This design was run with a modified .lib file in place of the original IHP SG13G2 PDK's. Gate delays, capacitances and power were changed (see the excerpt below), so these are not the results of the original IHP SG13G2. The PDK's .lef, .gds and wire RC files are unchanged.

[config.mk]
export PLATFORM = ihp-sg13g2
export DESIGN_NAME = rgb_mem_sequencer_flat
export DESIGN_NICKNAME = d
export VERILOG_FILES = /design/src/rtl/rgb_mem_sequencer_if.sv /design/src/rtl/rgb_mem_sequencer.sv /design/src/flat_wrapper.sv
export SDC_FILE = /design/constraint.sdc
export NUM_CORES = 1
export LEC_CHECK = 0
export BUFFER_PORTS_ARGS = -buffer_cell sg13g2_buf_2
export CORE_MARGIN = 20
export CORE_UTILIZATION = 30
export CTS_CLUSTER_SIZE = 8
export DETAILED_ROUTE_END_ITERATION = 8
export LIB_FILES = /design/modified/sg13g2_stdcell_typ_1p20V_25C.lib
export PLACE_DENSITY = 0.51
export SLEW_MARGIN = 30
export SYNTH_ARGS = -nofsm -noshare
export SYNTH_HDL_FRONTEND = slang
export SYNTH_SLANG_ARGS = --single-unit
export TNS_END_PERCENT = 100
[constraint.sdc]
create_clock -name clk -period 1.8 [get_ports clk]
set_input_delay 0 -clock clk [delete_from_list [all_inputs] [get_ports clk]]
set_output_delay 0 -clock clk [all_outputs]
set_load 0.01 [all_outputs]
[src/rtl/rgb_mem_sequencer_if.sv]
// Request, bank-port and response signals of the RGB memory sequencer.
// The sequencer uses the master modport; the pipeline/bank side uses slave.
interface rgb_mem_sequencer_if #(
    parameter int ADDR_W = 16
);
    logic              req_valid;
    logic              req_we;
    logic [1:0]        req_rgb;
    logic [ADDR_W-1:0] req_addr;
    logic [23:0]       req_wdata;
    logic              stall;
    logic              mem_en;
    logic              mem_we;
    logic [1:0]        mem_bank;
    logic [ADDR_W-1:0] mem_addr;
    logic [7:0]        mem_wdata;
    logic [7:0]        mem_rdata;
    logic              rsp_valid;
    logic [23:0]       rsp_rdata;

    modport master (
        input  req_valid, req_we, req_rgb, req_addr, req_wdata, mem_rdata,
        output stall, mem_en, mem_we, mem_bank, mem_addr, mem_wdata, rsp_valid, rsp_rdata
    );

    modport slave (
        output req_valid, req_we, req_rgb, req_addr, req_wdata, mem_rdata,
        input  stall, mem_en, mem_we, mem_bank, mem_addr, mem_wdata, rsp_valid, rsp_rdata
    );
endinterface

[src/rtl/rgb_mem_sequencer.sv]
// Serialises RGB load/store instructions onto a shared 8-bit bank port, stalling the pipeline meanwhile.
// Define RGB_SEQ_ABORT_EN to add the abort input that cancels an access in flight.
//
//   state | meaning
//   IDLE  | waiting for req_valid; request latched on acceptance
//   ISSUE | one bank strobe for the current channel
//   WAIT  | MEM_LAT cycles for read data, captured on the last one
//   DONE  | rsp_valid pulse, pipeline released
module rgb_mem_sequencer #(
    parameter int ADDR_W  = 16,
    parameter int MEM_LAT = 1
) (
    input  logic clk,
    input  logic rst,
`ifdef RGB_SEQ_ABORT_EN
    input  logic abort,
`endif
    rgb_mem_sequencer_if.master bus
);
    typedef enum logic [1:0] {IDLE, ISSUE, WAIT, DONE} state_t;

    localparam logic [2:0] LAT_M1 = 3'(MEM_LAT - 1);

    state_t            state, state_nx;
    logic              we_q;
    logic [1:0]        rgb_q;
    logic [1:0]        chan_q;
    logic [ADDR_W-1:0] addr_q;
    logic [23:0]       wdata_q;
    logic [23:0]       asm_q;
    logic [23:0]       rsp_q;
    logic [2:0]        cnt_q;

    logic              abort_in;
    logic              busy;
    logic              abort_now;
    logic              last_chan;
    logic              wait_tc;
    logic              issue_go;
    logic [7:0]        issue_byte;
    logic [23:0]       rd_asm;

`ifdef RGB_SEQ_ABORT_EN
    assign abort_in = abort;
`else
    assign abort_in = 1'b0;
`endif

    assign busy      = (state == ISSUE) || (state == WAIT);
    assign abort_now = abort_in && busy;
    assign last_chan = (rgb_q != 2'b11) || (chan_q == 2'd2);
    assign wait_tc   = (cnt_q == 3'd0);
    assign issue_go  = (state == ISSUE) && !rst && !abort_now;

    always_comb begin
        state_nx = state;
        case (state)
            IDLE:    if (bus.req_valid) state_nx = ISSUE;
            ISSUE:   state_nx = we_q ? (last_chan ? DONE : ISSUE) : WAIT;
            WAIT:    if (wait_tc) state_nx = last_chan ? DONE : ISSUE;
            DONE:    state_nx = IDLE;
            default: state_nx = IDLE;
        endcase
        if (abort_now) state_nx = IDLE;
    end

    // Lane placement: all-colour accesses use the channel's byte, single-colour uses [7:0].
    always_comb begin
        issue_byte = wdata_q[7:0];
        rd_asm     = asm_q;
        if (rgb_q == 2'b11) begin
            case (chan_q)
                2'd0:    begin issue_byte = wdata_q[23:16]; rd_asm[23:16] = bus.mem_rdata; end
                2'd1:    begin issue_byte = wdata_q[15:8];  rd_asm[15:8]  = bus.mem_rdata; end
                default: begin issue_byte = wdata_q[7:0];   rd_asm[7:0]   = bus.mem_rdata; end
            endcase
        end else begin
            rd_asm[7:0] = bus.mem_rdata;
        end
    end

    always_comb begin
        bus.mem_en    = issue_go;
        bus.mem_we    = issue_go && we_q;
        bus.mem_bank  = 2'd0;
        bus.mem_addr  = '0;
        bus.mem_wdata = 8'd0;
        if (issue_go) begin
            bus.mem_bank = chan_q;
            bus.mem_addr = addr_q;
            if (we_q) bus.mem_wdata = issue_byte;
        end
        bus.stall     = !rst && ((state == IDLE) ? bus.req_valid : busy);
        bus.rsp_valid = !rst && (state == DONE);
        bus.rsp_rdata = rsp_q;
    end

    always_ff @(posedge clk) begin
        if (rst) begin
            state   <= IDLE;
            we_q    <= 1'b0;
            rgb_q   <= 2'd0;
            chan_q  <= 2'd0;
            addr_q  <= '0;
            wdata_q <= 24'd0;
            asm_q   <= 24'd0;
            rsp_q   <= 24'd0;
            cnt_q   <= 3'd0;
        end else begin
            state <= state_nx;
            case (state)
                IDLE: begin
                    if (bus.req_valid) begin
                        we_q    <= bus.req_we;
                        rgb_q   <= bus.req_rgb;
                        addr_q  <= bus.req_addr;
                        wdata_q <= bus.req_wdata;
                        asm_q   <= 24'd0;
                        chan_q  <= (bus.req_rgb == 2'b11) ? 2'd0 : bus.req_rgb;
                    end
                end
                ISSUE: begin
                    if (!abort_now) begin
                        if (!we_q) begin
                            cnt_q <= LAT_M1;
                        end else if (last_chan) begin
                            rsp_q <= 24'd0;
                        end else begin
                            chan_q <= chan_q + 2'd1;
                        end
                    end
                end
                WAIT: begin
                    if (!abort_now) begin
                        if (!wait_tc) begin
                            cnt_q <= cnt_q - 3'd1;
                        end else begin
                            asm_q <= rd_asm;
                            if (last_chan) rsp_q <= rd_asm;
                            else           chan_q <= chan_q + 2'd1;
                        end
                    end
                end
                default: ;
            endcase
        end
    end
endmodule

[src/flat_wrapper.sv]
// flat-port wrapper written by rule: the top's interface ports become plain ports
module rgb_mem_sequencer_flat 
#(
    parameter int ADDR_W  = 16,
    parameter int MEM_LAT = 1
)
  (clk, rst, bus_req_valid, bus_req_we, bus_req_rgb, bus_req_addr, bus_req_wdata, bus_mem_rdata, bus_stall, bus_mem_en, bus_mem_we, bus_mem_bank, bus_mem_addr, bus_mem_wdata, bus_rsp_valid, bus_rsp_rdata);
  rgb_mem_sequencer_if #(.ADDR_W(ADDR_W)) bus_i ();
  input  logic clk;
  input  logic rst;
  input wire logic [$bits(bus_i.req_valid)-1:0] bus_req_valid;
  input wire logic [$bits(bus_i.req_we)-1:0] bus_req_we;
  input wire logic [$bits(bus_i.req_rgb)-1:0] bus_req_rgb;
  input wire logic [$bits(bus_i.req_addr)-1:0] bus_req_addr;
  input wire logic [$bits(bus_i.req_wdata)-1:0] bus_req_wdata;
  input wire logic [$bits(bus_i.mem_rdata)-1:0] bus_mem_rdata;
  output wire logic [$bits(bus_i.stall)-1:0] bus_stall;
  output wire logic [$bits(bus_i.mem_en)-1:0] bus_mem_en;
  output wire logic [$bits(bus_i.mem_we)-1:0] bus_mem_we;
  output wire logic [$bits(bus_i.mem_bank)-1:0] bus_mem_bank;
  output wire logic [$bits(bus_i.mem_addr)-1:0] bus_mem_addr;
  output wire logic [$bits(bus_i.mem_wdata)-1:0] bus_mem_wdata;
  output wire logic [$bits(bus_i.rsp_valid)-1:0] bus_rsp_valid;
  output wire logic [$bits(bus_i.rsp_rdata)-1:0] bus_rsp_rdata;
  assign bus_i.req_valid = bus_req_valid;
  assign bus_i.req_we = bus_req_we;
  assign bus_i.req_rgb = bus_req_rgb;
  assign bus_i.req_addr = bus_req_addr;
  assign bus_i.req_wdata = bus_req_wdata;
  assign bus_i.mem_rdata = bus_mem_rdata;
  assign bus_stall = bus_i.stall;
  assign bus_mem_en = bus_i.mem_en;
  assign bus_mem_we = bus_i.mem_we;
  assign bus_mem_bank = bus_i.mem_bank;
  assign bus_mem_addr = bus_i.mem_addr;
  assign bus_mem_wdata = bus_i.mem_wdata;
  assign bus_rsp_valid = bus_i.rsp_valid;
  assign bus_rsp_rdata = bus_i.rsp_rdata;
  rgb_mem_sequencer #(.ADDR_W(ADDR_W), .MEM_LAT(MEM_LAT)) u_core (.clk(clk), .rst(rst), .bus(bus_i));
endmodule
[ihp-sg13g2_excerpts/config.mk]
# From ihp-sg13g2/config.mk (excerpt)
# A value set with ?= is a default, which the design's own settings replace.
export DONT_USE_CELLS += \
sg13g2_lgcp_1 \
sg13g2_sighold \
sg13g2_slgcp_1 \
sg13g2_dfrbp_2
export IO_PLACER_V ?= Metal2
export IO_PLACER_H ?= Metal3
export MIN_ROUTING_LAYER    ?= Metal2
export MAX_ROUTING_LAYER    ?= Metal5
[ihp-sg13g2_excerpts/tech.lef]
# From ihp-sg13g2/lef/sg13g2_tech.lef (excerpt)
LAYER Metal2
  TYPE ROUTING ;
  DIRECTION VERTICAL ;
  PITCH 0.48 ;
  WIDTH 0.20 ;
END Metal2
LAYER Metal3
  TYPE ROUTING ;
  DIRECTION HORIZONTAL ;
  PITCH 0.42 ;
  WIDTH 0.20 ;
END Metal3
LAYER Metal4
  TYPE ROUTING ;
  DIRECTION VERTICAL ;
  PITCH 0.48 ;
  WIDTH 0.20 ;
END Metal4
LAYER Metal5
  TYPE ROUTING ;
  DIRECTION HORIZONTAL ;
  PITCH 0.42 ;
  WIDTH 0.20 ;
END Metal5
# From ihp-sg13g2/lef/sg13g2_stdcell.lef (excerpt)
SITE CoreSite
  CLASS CORE ;
  SIZE 0.48 BY 3.78 ;
END CoreSite
[ihp-sg13g2_excerpts/setRC.tcl]
# From ihp-sg13g2/setRC.tcl (excerpt)
# kohm/um and pF/um, for estimates until the routed wires are extracted.
set_layer_rc -layer Metal2 -resistance 2.53519E-03 -capacitance 1.69121E-04
set_layer_rc -layer Metal3 -resistance 1.54329E-03 -capacitance 1.82832E-04
set_layer_rc -layer Metal4 -resistance 6.31424E-04 -capacitance 1.66454E-04
set_layer_rc -layer Metal5 -resistance 6.84051E-04 -capacitance 8.57431E-05
set_wire_rc -signal -resistance 2.07259E-03 -capacitance 1.73072E-04
set_wire_rc -clock -resistance 2.48603E-03 -capacitance 1.44812E-04
[ihp-sg13g2_excerpts/modified/cells.lib]
/* modified .lib (not the original values) */
/* Excerpt of the modified library that the flow read. It holds, for a selection of cell families,
   the type with the most total area after synthesis of run 1. Some cells of the worst setup path
   after layout of run 1 are included. Some of that path's arcs have their delay table, with only
   the index points near the path's slews and loads. Further tables are examples, with their first
   few index points only. Everything else is left out. */
/* /design/modified/sg13g2_stdcell_typ_1p20V_25C.lib (modified) */
library (sg13g2_stdcell_typ_1p20V_25C) {
  delay_model : table_lookup;
  capacitive_load_unit (1,pf);
  leakage_power_unit : "1pW";
  time_unit : "1ns";
  voltage_unit : "1V";
  nom_voltage : 1.2;
  power_lut_template (POWER_7x7ds1) {
    variable_1 : input_transition_time;
    variable_2 : total_output_net_capacitance;
  }
  lu_table_template (TIMING_DELAY_7x7ds1) {
    variable_1 : input_net_transition;
    variable_2 : total_output_net_capacitance;
  }
  power_lut_template (passive_POWER_7x1ds1) {
    variable_1 : input_transition_time;
  }
  cell (sg13g2_a21oi_1) {
    area : 9.072;
    cell_leakage_power : 190.032;
    pin (Y) {
      direction : "output";
      function : "!((A1*A2)+B1)";
      timing () {
        related_pin : "A1";
        timing_sense : negative_unate;
        timing_type : combinational;
        cell_rise (TIMING_DELAY_7x7ds1) {
          index_1 ("0.0186, 0.0966, 0.174");
          index_2 ("0.001, 0.0234");
          values ( \
            "0.0478484, 0.182277", \
            "0.0741008, 0.215385", \
            "0.0884713, 0.243221" \
          );
        }
      }
      internal_power () {
        related_pin : "B1";
        rise_power (POWER_7x7ds1) {
          index_1 ("0.0186, 0.0966, 0.174");
          index_2 ("0.001, 0.0234");
          values ( \
            "0.00207249, 0.002486", \
            "0.00201756, 0.00225601", \
            "0.00215988, 0.00218527" \
          );
        }
      }
    }
    pin (A1) {
      direction : "input";
      capacitance : 0.00328517;
    }
    pin (A2) {
      direction : "input";
      capacitance : 0.00332394;
    }
    pin (B1) {
      direction : "input";
      capacitance : 0.00313734;
    }
  }
  cell (sg13g2_and2_1) {
    area : 9.072;
    cell_leakage_power : 107.336;
    pin (X) {
      direction : "output";
      function : "(A*B)";
      timing () {
        related_pin : "B";
        timing_sense : positive_unate;
        timing_type : combinational;
        cell_rise (TIMING_DELAY_7x7ds1) {
          index_1 ("0.0966, 0.174, 0.3294");
          index_2 ("0.001, 0.0234");
          values ( \
            "0.137406, 0.231409", \
            "0.165861, 0.261482", \
            "0.206906, 0.305934" \
          );
        }
      }
    }
    pin (A) {
      direction : "input";
      capacitance : 0.00231373;
    }
    pin (B) {
      direction : "input";
      capacitance : 0.00230787;
    }
  }
  cell (sg13g2_buf_1) {
    area : 7.2576;
    cell_leakage_power : 163.269;
    pin (X) {
      direction : "output";
      function : "A";
    }
    pin (A) {
      direction : "input";
      capacitance : 0.00224076;
    }
  }
  cell (sg13g2_dfrbpq_1) {
    area : 48.9888;
    cell_leakage_power : 479.885;
    pin (Q) {
      direction : "output";
      function : "IQ";
      timing () {
        related_pin : "CLK";
        timing_sense : non_unate;
        timing_type : rising_edge;
        cell_fall (TIMING_DELAY_7x7ds1) {
          index_1 ("0.0186, 0.0966, 0.174");
          index_2 ("0.001, 0.0234");
          values ( \
            "0.231428, 0.313677", \
            "0.287841, 0.370279", \
            "0.325766, 0.40816" \
          );
        }
      }
    }
    pin (CLK) {
      direction : "input";
      capacitance : 0.00285277;
      internal_power () {
        rise_power (passive_POWER_7x1ds1) {
          index_1 ("0.0186, 0.0966");
          values ( \
            "0.0115991, 0.0111935" \
          );
        }
      }
    }
    pin (D) {
      direction : "input";
      capacitance : 0.00146221;
    }
    pin (RESET_B) {
      direction : "input";
      capacitance : 0.00523926;
    }
    ff (IQ,IQN) {
      clear : "RESET_B'";
      clocked_on : "CLK";
      next_state : "D";
    }
  }
  cell (sg13g2_dlygate4sd3_1) {
    area : 16.3296;
    pin (X) {
      direction : "output";
      function : "A";
      timing () {
        related_pin : "A";
        timing_sense : positive_unate;
        timing_type : combinational;
        cell_rise (TIMING_DELAY_7x7ds1) {
          index_1 ("0.0186, 0.0966");
          index_2 ("0.001, 0.0234");
          values ( \
            "0.286392, 0.351053", \
            "0.320105, 0.384797" \
          );
        }
      }
    }
    pin (A) {
      direction : "input";
      capacitance : 0.00148673;
    }
  }
  cell (sg13g2_inv_1) {
    area : 5.4432;
    cell_leakage_power : 70.5636;
    pin (Y) {
      direction : "output";
      function : "!(A)";
      timing () {
        related_pin : "A";
        timing_sense : negative_unate;
        timing_type : combinational;
        cell_rise (TIMING_DELAY_7x7ds1) {
          index_1 ("0.0186, 0.0966, 0.174");
          index_2 ("0.001, 0.0234, 0.039");
          values ( \
            "0.0242663, 0.100178, 0.151202", \
            "0.0470034, 0.150307, 0.203364", \
            "0.058362, 0.190015, 0.24926" \
          );
        }
      }
    }
    pin (A) {
      direction : "input";
      capacitance : 0.00344094;
    }
  }
  cell (sg13g2_mux2_1) {
    area : 18.144;
    cell_leakage_power : 278.363;
    pin (X) {
      direction : "output";
      function : "(!S*A0)+(S*A1)";
      timing () {
        related_pin : "A0";
        timing_sense : positive_unate;
        timing_type : combinational;
        cell_rise (TIMING_DELAY_7x7ds1) {
          index_1 ("0.0186, 0.0966, 0.174");
          index_2 ("0.001, 0.0234");
          values ( \
            "0.0839835, 0.159055", \
            "0.121735, 0.19716", \
            "0.147425, 0.2238" \
          );
        }
      }
    }
    pin (A0) {
      direction : "input";
      capacitance : 0.00250249;
    }
    pin (A1) {
      direction : "input";
      capacitance : 0.00259615;
    }
    pin (S) {
      direction : "input";
      capacitance : 0.00454528;
    }
  }
  cell (sg13g2_nand2_1) {
    area : 7.2576;
    cell_leakage_power : 93.4324;
    pin (Y) {
      direction : "output";
      function : "!(A*B)";
      timing () {
        related_pin : "B";
        timing_sense : negative_unate;
        timing_type : combinational;
        cell_fall (TIMING_DELAY_7x7ds1) {
          index_1 ("0.0186, 0.0966, 0.174");
          index_2 ("0.001, 0.0234");
          values ( \
            "0.0525913, 0.192263", \
            "0.0895416, 0.24759", \
            "0.110957, 0.294539" \
          );
        }
      }
      internal_power () {
        related_pin : "B";
        rise_power (POWER_7x7ds1) {
          index_1 ("0.0186, 0.0966, 0.174");
          index_2 ("0.001, 0.0234");
          values ( \
            "0.00145779, 0.00156805", \
            "0.00134379, 0.00146632", \
            "0.00143073, 0.00142023" \
          );
        }
      }
    }
    pin (A) {
      direction : "input";
      capacitance : 0.00308795;
    }
    pin (B) {
      direction : "input";
      capacitance : 0.00318659;
    }
  }
  cell (sg13g2_nor2_1) {
    area : 7.2576;
    pin (Y) {
      direction : "output";
      function : "!(A+B)";
      timing () {
        related_pin : "A";
        timing_sense : negative_unate;
        timing_type : combinational;
        cell_rise (TIMING_DELAY_7x7ds1) {
          index_1 ("0.0186, 0.0966, 0.174");
          index_2 ("0.001, 0.0234, 0.039");
          values ( \
            "0.0469816, 0.193667, 0.29422", \
            "0.0734839, 0.228525, 0.329416", \
            "0.0878842, 0.25894, 0.361117" \
          );
        }
      }
    }
    pin (A) {
      direction : "input";
      capacitance : 0.00386166;
    }
    pin (B) {
      direction : "input";
      capacitance : 0.00370721;
    }
  }
  cell (sg13g2_nor2b_1) {
    area : 9.072;
    cell_leakage_power : 127.653;
    pin (Y) {
      direction : "output";
      function : "!(A+!B_N)";
    }
    pin (A) {
      direction : "input";
      capacitance : 0.00371282;
    }
    pin (B_N) {
      direction : "input";
      capacitance : 0.00287773;
    }
  }
  cell (sg13g2_o21ai_1) {
    area : 9.072;
    cell_leakage_power : 141.837;
    pin (Y) {
      direction : "output";
      function : "!((A1+A2)*B1)";
      timing () {
        related_pin : "A1";
        timing_sense : negative_unate;
        timing_type : combinational;
        cell_rise (TIMING_DELAY_7x7ds1) {
          index_1 ("0.0186, 0.0966");
          index_2 ("0.001, 0.0234, 0.039");
          values ( \
            "0.0935781, 0.313078, 0.463378", \
            "0.133488, 0.358445, 0.509141" \
          );
        }
      }
    }
    pin (A1) {
      direction : "input";
      capacitance : 0.0043493;
    }
    pin (A2) {
      direction : "input";
      capacitance : 0.00430937;
    }
    pin (B1) {
      direction : "input";
      capacitance : 0.00414042;
    }
  }
  cell (sg13g2_or2_1) {
    area : 9.072;
    cell_leakage_power : 163.151;
    pin (X) {
      direction : "output";
      function : "(A+B)";
      timing () {
        related_pin : "A";
        timing_sense : positive_unate;
        timing_type : combinational;
        cell_rise (TIMING_DELAY_7x7ds1) {
          index_1 ("0.0186, 0.0966, 0.174");
          index_2 ("0.001, 0.0234, 0.039");
          values ( \
            "0.076095, 0.16516, 0.223795", \
            "0.126266, 0.216038, 0.274744", \
            "0.158621, 0.249566, 0.308217" \
          );
        }
      }
    }
    pin (A) {
      direction : "input";
      capacitance : 0.002765;
    }
    pin (B) {
      direction : "input";
      capacitance : 0.00257277;
    }
  }
  cell (sg13g2_tiehi) {
    area : 7.2576;
    cell_leakage_power : 45.8722;
    pin (L_HI) {
      direction : "output";
      function : "1";
    }
  }
  cell (sg13g2_xnor2_1) {
    area : 14.5152;
    cell_leakage_power : 153.866;
    pin (Y) {
      direction : "output";
      function : "!(A^B)";
      timing () {
        related_pin : "A";
        timing_sense : non_unate;
        timing_type : combinational;
        cell_rise (TIMING_DELAY_7x7ds1) {
          index_1 ("0.0186, 0.0966");
          index_2 ("0.001, 0.0234, 0.039");
          values ( \
            "0.0712589, 0.244204, 0.362015", \
            "0.107339, 0.286344, 0.404631" \
          );
        }
      }
    }
    pin (A) {
      direction : "input";
      capacitance : 0.0053407;
    }
    pin (B) {
      direction : "input";
      capacitance : 0.00483389;
    }
  }
}
The following results are with the modified .lib, not the original.
# Use of the excerpt's cells after synthesis of run 1
[synth_cells_by_type]
columns = ["cell", "n", "total_area_um2"]
rows = [
  ["dfrbpq_1", 98, 4800.9],
  ["nand2_1", 129, 936.2],
  ["a21oi_1", 97, 880.0],
  ["mux2_1", 33, 598.8],
  ["o21ai_1", 34, 308.4],
  ["buf_1", 41, 297.6],
  ["nor2b_1", 29, 263.1],
  ["and2_1", 23, 208.7],
  ["nor2_1", 15, 108.9],
  ["or2_1", 8, 72.6],
  ["inv_1", 6, 32.7],
  ["xnor2_1", 1, 14.5],
  ["tiehi", 1, 7.3],
  ["types not in the excerpt (21)", 87, 1235.5],
  ["total", 602, 9764.9],
]

# Slew, load and delay along the final worst setup path of run 1
# Loads are pin plus wire capacitance. Wire resistance can move a delay away from a plain table lookup.
[layout_launch]
path_kind = "flip-flop to flip-flop"
launch_clk_at_ns = 0.2417
[layout_arcs]
columns = ["cell", "pins", "edge_in_out", "input_wire_delay_ns", "input_slew_ns", "output_load_pF", "cell_delay_ns", "out_arrival_ns"]
rows = [
  ["dfrbpq_1", "CLK->Q", "rise->fall", 0.0000, 0.0240, 0.0102, 0.2691, 0.5108],
  ["buf_1", "A->X", "fall->fall", 0.0001, 0.0599, 0.0285, 0.1137, 0.6246],
  ["nor2_1", "A->Y", "fall->rise", 0.0004, 0.0782, 0.0145, 0.1593, 0.7843],
  ["and2_1", "B->X", "rise->rise", 0.0002, 0.1714, 0.0043, 0.1790, 0.9635],
  ["buf_4", "A->X", "rise->rise", 0.0000, 0.0461, 0.0459, 0.1013, 1.0648],
  ["buf_1", "A->X", "rise->rise", 0.0006, 0.0506, 0.0391, 0.1434, 1.2088],
  ["nand2_1", "B->Y", "rise->fall", 0.0002, 0.1365, 0.0043, 0.1255, 1.3345],
  ["a21oi_1", "A1->Y", "fall->rise", 0.0000, 0.0728, 0.0044, 0.0872, 1.4217],
  ["dlygate4sd3_1", "A->X", "rise->rise", 0.0000, 0.0681, 0.0034, 0.3147, 1.7365],
]
[layout_capture]
t_arrival_ns = 1.7365
t_required_ns = 1.8689
path_slack_ns = 0.1324

The following results are with the modified .lib, not the original.
==> results of run 1 <==
[kinds of logic after synthesis]
kind of cell	after synthesis	synth area share, %
mux	41	7.77
xor+xnor	1	0.149
flops	98	49.2
simple gates	264	23.2
compound gates	137	12.9
other cells	1	0.0743
buf+inv	60	6.80
[metal layers]
layer,vias to the layer above,share of wire [%]
Metal5,-,0
Metal4,0,0.97
Metal3,29,45
Metal2,2027,54
Metal1,2598,-
[layout make-up]
class / count / area [sq um]
flip-flops and latches: 98 / 4800
repair buffers: 233 / 2290
clock buffers: 31 / 876
inverters: 6 / 32.7
multi-input cells: 443 / 4290
fillers: 2046 / 19000
tie cells: 98 / 711
[critical path, cell delays in order, from the launching register on]
cell           delay, ns
dfrbpq_1            0.27
buf_1               0.11
nor2_1              0.16
and2_1              0.18
buf_4               0.10
buf_1               0.14
nand2_1             0.13
a21oi_1             0.09
dlygate4sd3_1       0.31
[what timing repair did]
action	4_1_cts	5_1_grt
hold buffers	42	0
gates resized for setup	0	0
endpoints found under the hold margin	42	0
[how the worst min path moves through the flow]
stage | from | end | depth (start not counted)
final | bus_req_addr[3] | u_core.addr_q[3] | 3
after global routing | bus_req_addr[3] | u_core.addr_q[3] | 3
after CTS | bus_mem_rdata[2] | u_core.asm_q[10] | 3
after detailed placement | rst | u_core.addr_q[7] | 2
after global placement | rst | u_core.addr_q[7] | 2
after floorplan | bus_req_addr[13] | u_core.addr_q[13] | 2
[sequential cells by signal, indices dropped and copies added (netlist names)]
signal,count
u_core.cnt_q,3
u_core.wdata_q,24
u_core.chan_q,2
u_core.asm_q,24
u_core.state,2
u_core.rgb_q,2
u_core.bus.rsp_rdata,24
u_core.addr_q,16
u_core.we_q,1
[power by group]
group / switching (mW) / internal (mW) / total, mW
sequential: 0.0513 / 3.27 / 3.33
combinational: 0.523 / 0.413 / 0.936
clock: 0.692 / 1.37 / 2.06
[cell usage in the layout (no fill, tap or decap), types with 2 or more instances in the layout]
master	count
nand2_1	129
buf_2	127
dfrbpq_1	98
tiehi	98
a21oi_1	97
buf_1	76
dlygate4sd3_1	42
o21ai_1	34
mux2_1	33
nor2b_1	29
and2_1	23
nand3b_1	18
nand3_1	17
buf_16	16
nor2_1	15
mux2_2	8
or2_1	8
nor3_1	7
inv_1	6
nand2b_1	4
a22oi_1	4
or3_1	3
nand2_2	2
nor4_1	2
nor4_2	2
buf_4	2
[metrics by stage]
step | util (%) | cells | total power, mW | hold WS, ns | instance area, sq um
finish | 40.7 | 909 | 6.32 | -0.00952 | 13000
global route | 40.7 | 909 | 6.57 | 0.0134 | 13000
CTS | 40.7 | 909 | 6.39 | 0.00224 | 13000
detailed placement | 35.8 | 836 | 4.24 | 0.190 | 11400
global placement | 35.8 | 836 | 4.24 | 0.190 | 11400
floorplan | - | 699 | 4.01 | 0.145 | 10500
==> summary.txt, run 1 <==
Global routing
  • GR peak layer: Metal2
  • Global-route wire length before repair: 32600 microns
  • GRT overflow: 0
  • Metal4 Use GR: 0%
  • Largest net degree at the start of global routing: 17
  • Vias in the first global route: about 5000
  • Global router's overall resource usage: 5.96%
  • Global routing usage on Metal3: just under 10%
  • Initial antenna violation count: 0
  • GRT Metal2 Usage: between 10% and 20%

Clock network
  • H-tree levels: 4
  • Bufs on Longest Clock Path: 2
  • Setup bufs post-CTS: 0
  • Clock latency at the later pin of the worst-skew pair: between 0.2 and 0.25 ns
  • Worst-path clk slew: about 0.020 ns
  • CTS sink count: around 100
  • Clock root buffer: buf_8
  • CTS tree: built
  • TritonCTS buffer count: 17

Timing
  • Max-fanout violation count: 1
  • Worst setup margin: between 0.1 and 0.15 ns
  • Worst Max-Slew Pin Slew: ~0.47 ns
  • RSZ-0062 raised after global routing: no
  • Final worst path period share: a little over 90%
  • Final setup vio count: 0
  • Clock Skews: 0.00664 ns
  • Final Max Slew Viols: 0
  • Max_slew headroom: 81.1%
  • FMAX: 600 MHz
  • Hold Worst Slack: -0.00952 ns
  • Final Hold Viols: 1
  • Post-Route Setup TNS: 0 ns
  • Tmin final: 1.67 ns

Floorplanning
  • Starting density of the core: approximately 30%
  • Full die area: approximately 0.049 sq mm
  • Die Wd: 220 microns
  • Die Ht: 220 microns
  • Core footprint: between 0.03 and 0.04 sq mm
  • Top Ports: about 110
  • Tap Cells: 0
  • Num rows: 47

Routing
  • DRC viols: 0
  • Drt pass-1 iters: 4
  • Post-DRT Antenna Nets: 0
  • Via-per-instance ratio: 5.12
  • Metal2 WL: 11300 microns
  • Metal3 WL: between 9000 and 10000 microns
  • Routed WL: roughly 21000 microns
  • Iter 0 DRT Violations: 136
  • Via count: 4654
  • WL/cell: about 23 microns
  • Metal4 WL: slightly above 200 microns

Worst hold path
  • Hold crit path type: in -> reg

Placement
  • I/O Buffers: ~110
  • Placer congestion estimate: about 0.54
  • Pre-CTS setup slack: between 0.15 and 0.2 ns
  • Hpwl dp: 16500 microns

Synth
  • Post-synth top area cell: dfrbpq_1
  • Count leader, synth: nand2_1
  • Register area share after synthesis: between 40 and 50%
  • Post-synth top cells: nand2_1, dfrbpq_1, a21oi_1, buf_1, o21ai_1
  • Yosys warns: 1
  • Mapped Area: ~0.0098 sq mm
  • Synth cell types: 34
  • Synth top area cells: dfrbpq_1, nand2_1, a21oi_1
  • Synth top area share: between 40% and 50%
  • Cells after Synth: ~600
  • Seq cells post-synth: 98
  • Ys flop type: dfrbpq_1
  • Synth Area per Inst: about 16 sq um

Setup path
  • Flop2flop setup slack: approximately 0.13 ns
  • Worst Setup Start Kind: flip-flop
  • RR Endpoint: u_core.addr_q[7]
  • Worst R2R Start: u_core.state[1]
  • Reg2reg path depth: 8
  • CP startpoint: u_core.state[1]
  • Crit Path Class: reg -> reg
  • Crit path to: u_core.addr_q[7]
  • Crit path arrival time: around 1.7 ns
  • Critical path endpoint category: flip-flop
  • CP required: between 1.5 and 2 ns
  • Worst-path fanout max: 8

Cells and area
  • Fraction of layout cells with a size suffix above 1: 17.9%
  • Area Overhead vs Synth: 33.2%
  • Ant diodes: 0
  • Nets: about 950

Outcome
  • Failing checks: hold timing, fanout limit
  • Status: finished, violations left

Pwr
  • P_leak: 1060 nW
  • Power Density: ~500 mW/mm^2
  • Max VDD drop: 0.0137 V

Run
  • Number of max-cap violations: 0
(Power assumes the default switching activity.)
==> inputs of run 2 (changes only) <==
--- a/config.mk
+++ b/config.mk
@@ -8,9 +8,9 @@
 export BUFFER_PORTS_ARGS = -buffer_cell sg13g2_buf_2
 export CORE_MARGIN = 20
-export CORE_UTILIZATION = 30
+export CORE_UTILIZATION = 42
 export CTS_CLUSTER_SIZE = 8
 export DETAILED_ROUTE_END_ITERATION = 8
 export LIB_FILES = /design/modified/sg13g2_stdcell_typ_1p20V_25C.lib
-export PLACE_DENSITY = 0.51
+export PLACE_DENSITY = 0.67
 export SLEW_MARGIN = 30
 export SYNTH_ARGS = -nofsm -noshare
==> constraint.sdc (replaced) <==
create_clock -name clk -period 1.8 [get_ports clk]
set_input_delay 0.18 -clock clk [delete_from_list [all_inputs] [get_ports clk]]
set_output_delay 0.18 -clock clk [all_outputs]
set_load 0.01 [all_outputs]
The following results are with the modified .lib, not the original.
==> run 2 against run 1 <==
- the run ends with fanout limit unresolved
- register-to-register slack improved by 0.05 ns
- non-clock buffer count fell by 47
- cell area fell by 5.6%
- via count rose by 0.13%
- critical path depth fell by 2
- cell count fell by 5.2%
- largest cell class unchanged
- largest power group unchanged
- highest routed layer is now Metal5
==> summary.txt, run 2 (synthesized netlist as in run 1, its figures left out) <==
Outcome
  • Status: finished, violations left
  • Failing checks: fanout limit

Timing
  • Post-Route Setup TNS: 0 ns
  • Final worst path period share: 93.3%
  • Final setup vio count: 0
  • Max_slew headroom: 85.6%
  • Final Hold Viols: 0
  • Worst setup margin: approximately 0.12 ns
  • Final Max Slew Viols: 0
  • Worst Max-Slew Pin Slew: between 0.3 and 0.4 ns
  • Hold Worst Slack: roughly 0.14 ns
  • Clock Skews: 0.00627 ns
  • Max-fanout violation count: 1
  • RSZ-0062 raised after global routing: no
  • Tmin final: about 1.7 ns
  • FMAX: 595 MHz

Cells and area
  • Fraction of layout cells with a size suffix above 1: a little under a fifth
  • Layout fillers: 1284
  • Layout Cells excl Fill: ~860
  • Nets: 904
  • Most common cell after layout, fill and taps aside: nand2_1
  • Core Util, Final: a little over half
  • Ant diodes: 0
  • Most frequent cells in the layout: nand2_1, buf_2, dfrbpq_1, tiehi, a21oi_1
  • Final instance area: 0.0123 sq mm
  • Area Overhead vs Synth: 25.7%

Clock network
  • Resized cells post-CTS: 0
  • Worst-path clk slew: ~0.02 ns
  • Clock latency at the later pin of the worst-skew pair: 0.24 ns
  • CTS tree: built
  • H-tree levels: 4
  • CTS sink count: 98
  • Clock root buffer: buf_8
  • Bufs on Longest Clock Path: 2
  • TritonCTS buffer count: 17

Setup path
  • Worst-path fanout max: 8
  • Reg2reg path depth: 5
  • RR Endpoint: u_core.bus.rsp_rdata[20]
  • Worst R2R Start: u_core.cnt_q[0]
  • Crit path arrival time: 1.50 ns
  • Worst Setup Start Kind: flip-flop
  • Critical path endpoint category: primary output
  • Flop2flop setup slack: roughly 0.18 ns
  • Crit Path Class: reg -> out
  • CP required: 1.62 ns

Routing
  • Iter 0 DRT Violations: about 240
  • Metal2 WL: ~11000 microns
  • Routed WL: slightly below 20000 microns
  • Via-per-instance ratio: about 5.4
  • Post-DRT Antenna Nets: 0
  • Metal4 WL: 384 microns
  • Metal3 WL: approximately 8700 microns
  • Drt pass-1 iters: 4
  • Via count: around 4700
  • WL/cell: ~23 microns
  • DRC viols: 0

Placement
  • Placed Instances: around 830
  • Placed instance area: around 0.011 sq mm
  • Placer congestion estimate: roughly 0.54
  • Hpwl dp: roughly 16000 microns
  • I/O Buffers: 107
  • Pre-CTS setup slack: 0.163 ns

Floorplanning
  • Full die area: 0.0370 sq mm
  • Core footprint: 0.0224 sq mm
  • Top Ports: around 110
  • Num rows: 39
  • Die Wd: slightly below 200 microns
  • Tap Cells: 0
  • Starting density of the core: a little over two fifths
  • Die Ht: approximately 190 microns

Global routing
  • Largest net degree at the start of global routing: 17
  • GRT overflow: 0
  • Global-route wire length before repair: between 30000 and 40000 microns
  • Initial antenna violation count: 0
  • Vias in the first global route: ~5000
  • Global router's overall resource usage: under 10%

Pwr
  • Max VDD drop: 0.0125 V
  • Power Density: just over 500 mW/mm^2
  • P_leak: about 600 nW
  • Pwr Total: about 6.2 mW

Worst hold path
  • Worst Hold End: u_core.addr_q[14]
  • Hold path startpoint: bus_req_addr[14]
  • WHS Path Cells: 3
  • Hold crit path type: in -> reg

Run
  • Number of max-cap violations: 0
[run 2: how the worst max path moves through the flow]
| stage | end | from | cells after the start |
|---|---|---|---|
| 6_report | bus_mem_wdata[3] | u_core.state[1] | 6 |
| 5_1_grt | bus_mem_addr[6] | u_core.state[1] | 6 |
| 4_1_cts | bus_mem_addr[12] | u_core.state[1] | 6 |
| 3_5_place_dp | u_core.bus.rsp_rdata[20] | u_core.cnt_q[0] | 5 |
| 3_3_place_gp | u_core.bus.rsp_rdata[12] | u_core.chan_q[1] | 7 |
| 2_1_floorplan | u_core.bus.rsp_rdata[12] | u_core.cnt_q[0] | 6 |
[run 2: timing repair]
action,CTS,global route
endpoints found under the setup margin,11,12
hold buffers,0,0
setup buffers,1,2
pin swaps,1,0
[run 2: per-layer routing]
layer   global-route usage [%]  up-vias  share of wire (%)
Metal5                       0        -             0.0050
Metal4                       0        2                1.9
Metal3                    11.7       70                 44
Metal2                    18.6     2076                 54
Metal1                       -     2512                  -
[run 2: report_power, final]
group | total [mW] | internal [mW] | switching (mW)
clock network | 2.05 | 1.37 | 0.676
registers | 3.33 | 3.27 | 0.0542
logic | 0.858 | 0.354 | 0.505
total | 6.23 | 5.00 | 1.23
[run 2: critical path, cell delays in order, from the launching register on]
cell and delay, ns:
dfrbpq_1 0.35, nand2b_2 0.28, nor2_2 0.16, nand2_2 0.12, buf_1 0.14, a21oi_1 0.12
buf_2 0.10
[run 2: area by class of cell]
type	count	area (sq um)	area share [%]
Timing Repair Buffer	186	1560	12.7
Clock buffer	31	876	7.14
Inverter	6	32.7	0.266
Sequential cell	98	4800	39.1
Tie cell	98	711	5.80
Multi-Input combinational cell	443	4290	35.0
==> inputs of run 3 (changes only) <==
Settings changed: CORE_ASPECT_RATIO set to 2.
The following results are with the modified .lib, not the original.
==> run 3 against run 2 <==
- the run still ends with fanout limit unresolved
- cell count decreased by 0.35%
- sequential share of layout area barely moved
- first-iteration DRC count is 4.7% higher
- cell area hardly changed
- routed wire length grew 2.4%
- flip-flop and latch count is the same
- critical path depth grew 1
- utilization shrank 0.81 points
- combinational power is 1% higher
- power increased by 0.30%
==> summary.txt, run 3 (synthesized netlist as in run 1, its figures left out) <==
Pwr
  • Share of power burned in registers: a little over half
  • Sw Pwr: around 1.3 mW
  • Gate power share: 13.9%
  • Power Density: around 510 mW/mm^2
  • Max VDD drop: approximately 0.007 V
  • Clk network pwr share: ~33%
  • P_leak: between 600 and 700 nW
  • Switching Share: approximately 20%
  • P_int: 5.00 mW

Routing
  • DRC viols: 0
  • Metal3 WL: approximately 8400 microns
  • Via-per-instance ratio: around 5.4
  • Drt pass-1 iters: 4
  • WL/cell: ~24 microns
  • Metal4 WL: roughly 780 microns
  • Post-DRT Antenna Nets: 0
  • Iter 0 DRT Violations: between 200 and 250
  • Metal2 WL: between 10000 and 15000 microns
  • Via count: between 4000 and 5000
  • Routed WL: between 20000 and 25000 microns

Timing
  • RSZ-0062 raised after global routing: no
  • FMAX: ~600 MHz
  • Final worst path period share: around 92%
  • Final Max Slew Viols: 0
  • Clock Skews: 0.00714 ns
  • Tmin final: 1.65 ns
  • Max_slew headroom: between 80 and 90%
  • Post-Route Setup TNS: 0 ns
  • Final setup vio count: 0
  • Hold Worst Slack: between 0.1 and 0.15 ns
  • Worst Max-Slew Pin Slew: between 0.4 and 0.5 ns
  • Final Hold Viols: 0
  • Max-fanout violation count: 1

Global routing
  • Global router's overall resource usage: under 10%
  • GRT overflow: 0
  • Global-route wire length before repair: between 30000 and 40000 microns
  • Initial antenna violation count: 0
  • Largest net degree at the start of global routing: 17
  • Vias in the first global route: approximately 4800

Clock network
  • Worst-path clk slew: approximately 0.02 ns
  • Clock root buffer: buf_8
  • CTS sink count: slightly below 100
  • TritonCTS buffer count: 17
  • Clock latency at the later pin of the worst-skew pair: 0.24 ns
  • CTS tree: built
  • Bufs on Longest Clock Path: 2
  • H-tree levels: 4

Cells and area
  • Core Util, Final: between 50% and 60%
  • Layout fillers: between 1000 and 1500
  • Most frequent cells in the layout: nand2_1, buf_2, tiehi
  • Nets: about 900
  • Area Overhead vs Synth: 25.6%
  • Fraction of layout cells with a size suffix above 1: a little under a fifth
  • Register Area: 0.00480 sq mm
  • Area of the multi-input gates: about 0.0043 sq mm
  • Most common cell after layout, fill and taps aside: nand2_1
  • Ant diodes: 0

Floorplanning
  • Top Ports: 108
  • Die Wd: ~150 microns
  • Tap Cells: 0
  • Starting density of the core: around 43%
  • Num rows: 56
  • Full die area: 0.0378 sq mm
  • Die Ht: ~260 microns
  • Core footprint: 0.0228 sq mm

Outcome
  • Failing checks: fanout limit
  • Status: finished, violations left

Placement
  • Placer congestion estimate: about 0.58
  • Hpwl dp: approximately 17000 microns
  • I/O Buffers: approximately 110

Setup path
  • Critical path endpoint category: primary output
  • CP required: around 1.6 ns
  • Worst-path fanout max: 8
  • Crit path arrival time: around 1.5 ns
  • Worst Setup Start Kind: flip-flop
  • Critical path's slowest cell: dfrbpq_2
  • Crit Path Class: reg -> out
  • CP cell instances: buf_1 > nand2b_2 > nor2_2 > buf_2 > buf_1 > and2_1 > buf_2
  • Worst path max stage delay: between 0.3 and 0.4 ns

Run
  • Number of max-cap violations: 0

Worst hold path
  • Hold crit path type: in -> reg
## run 3: cell types whose count changed in the layout (fill, tap and decap cells not counted)
cell      delta
and2_2       +1
dfrbpq_2     +1
nor2b_1      -1
buf_4        -1
buf_1        -3
dfrbpq_1     -1
and2_1       -1
buf_8        +1
nor2b_2      +1
## run 3: final timing paths
path / from / to / slack, ns / cells after the start
max: u_core.state[0] / bus_mem_addr[6] / 0.15 / 7
min: rst / u_core.state[0] / 0.13 / 2
max reg2reg: u_core.rgb_q[0] / u_core.asm_q[9] / 0.15 / 5
min reg2reg: u_core.wdata_q[16] / u_core.wdata_q[16] / 0.43 / 2
## run 3: critical path: cells and delay by family (launching register included)
| family | cells | cell delay (ns) |
|---|---|---|
| buffers and inverters | 4 | 0.48 |
| AND/OR/NAND/NOR | 3 | 0.41 |
| flip-flops | 1 | 0.35 |
## run 3: per-stage QoR
stage / power [mW] / cell area, sq um / setup WS, ns / instances
floorplan: 4.01 / 10500 / 0.317 / 699
global placement: 4.20 / 11400 / 0.232 / 828
detailed placement: 4.22 / 11400 / 0.174 / 828
CTS: 6.29 / 12300 / 0.0167 / 859
global route: 6.47 / 12300 / 0.0186 / 859
finish: 6.25 / 12300 / 0.147 / 859
## run 3: cell type report
| class | instances | share of cell area, % |
|---|---|---|
| multi-input combinational | 443 | 35.0 |
| inverter | 6 | 0.266 |
| sequential | 98 | 39.2 |
| tie | 98 | 5.80 |
| clock buffer | 31 | 7.14 |
| timing repair buffer | 183 | 12.6 |
## run 3: routing by layer
metal | vias to the layer above | share of wire (%) | track usage (%)
Metal3 | 91 | 41 | 10.6
Metal4 | 2 | 3.8 | 0.110
Metal5 | - | 0.14 | 0
Metal1 | 2507 | - | -
Metal2 | 2081 | 55 | 20.5
## run 3: timing repair
| item | in CTS | in global routing |
|---|---|---|
| resized for setup | 1 | 3 |
| hold buffers | 0 | 0 |
| endpoints found under the setup margin | 7 | 14 |
| setup buffers | 0 | 0 |
## run 3: power groups by stage
stage	Clock (mW)	Combinational (mW)	Sequential [mW]
after floorplan	0	0.684	3.33
after global placement	0	0.852	3.35
after detailed placement	0	0.868	3.35
after CTS	2.10	0.870	3.33
after global routing	2.17	0.960	3.34
final	2.05	0.870	3.33
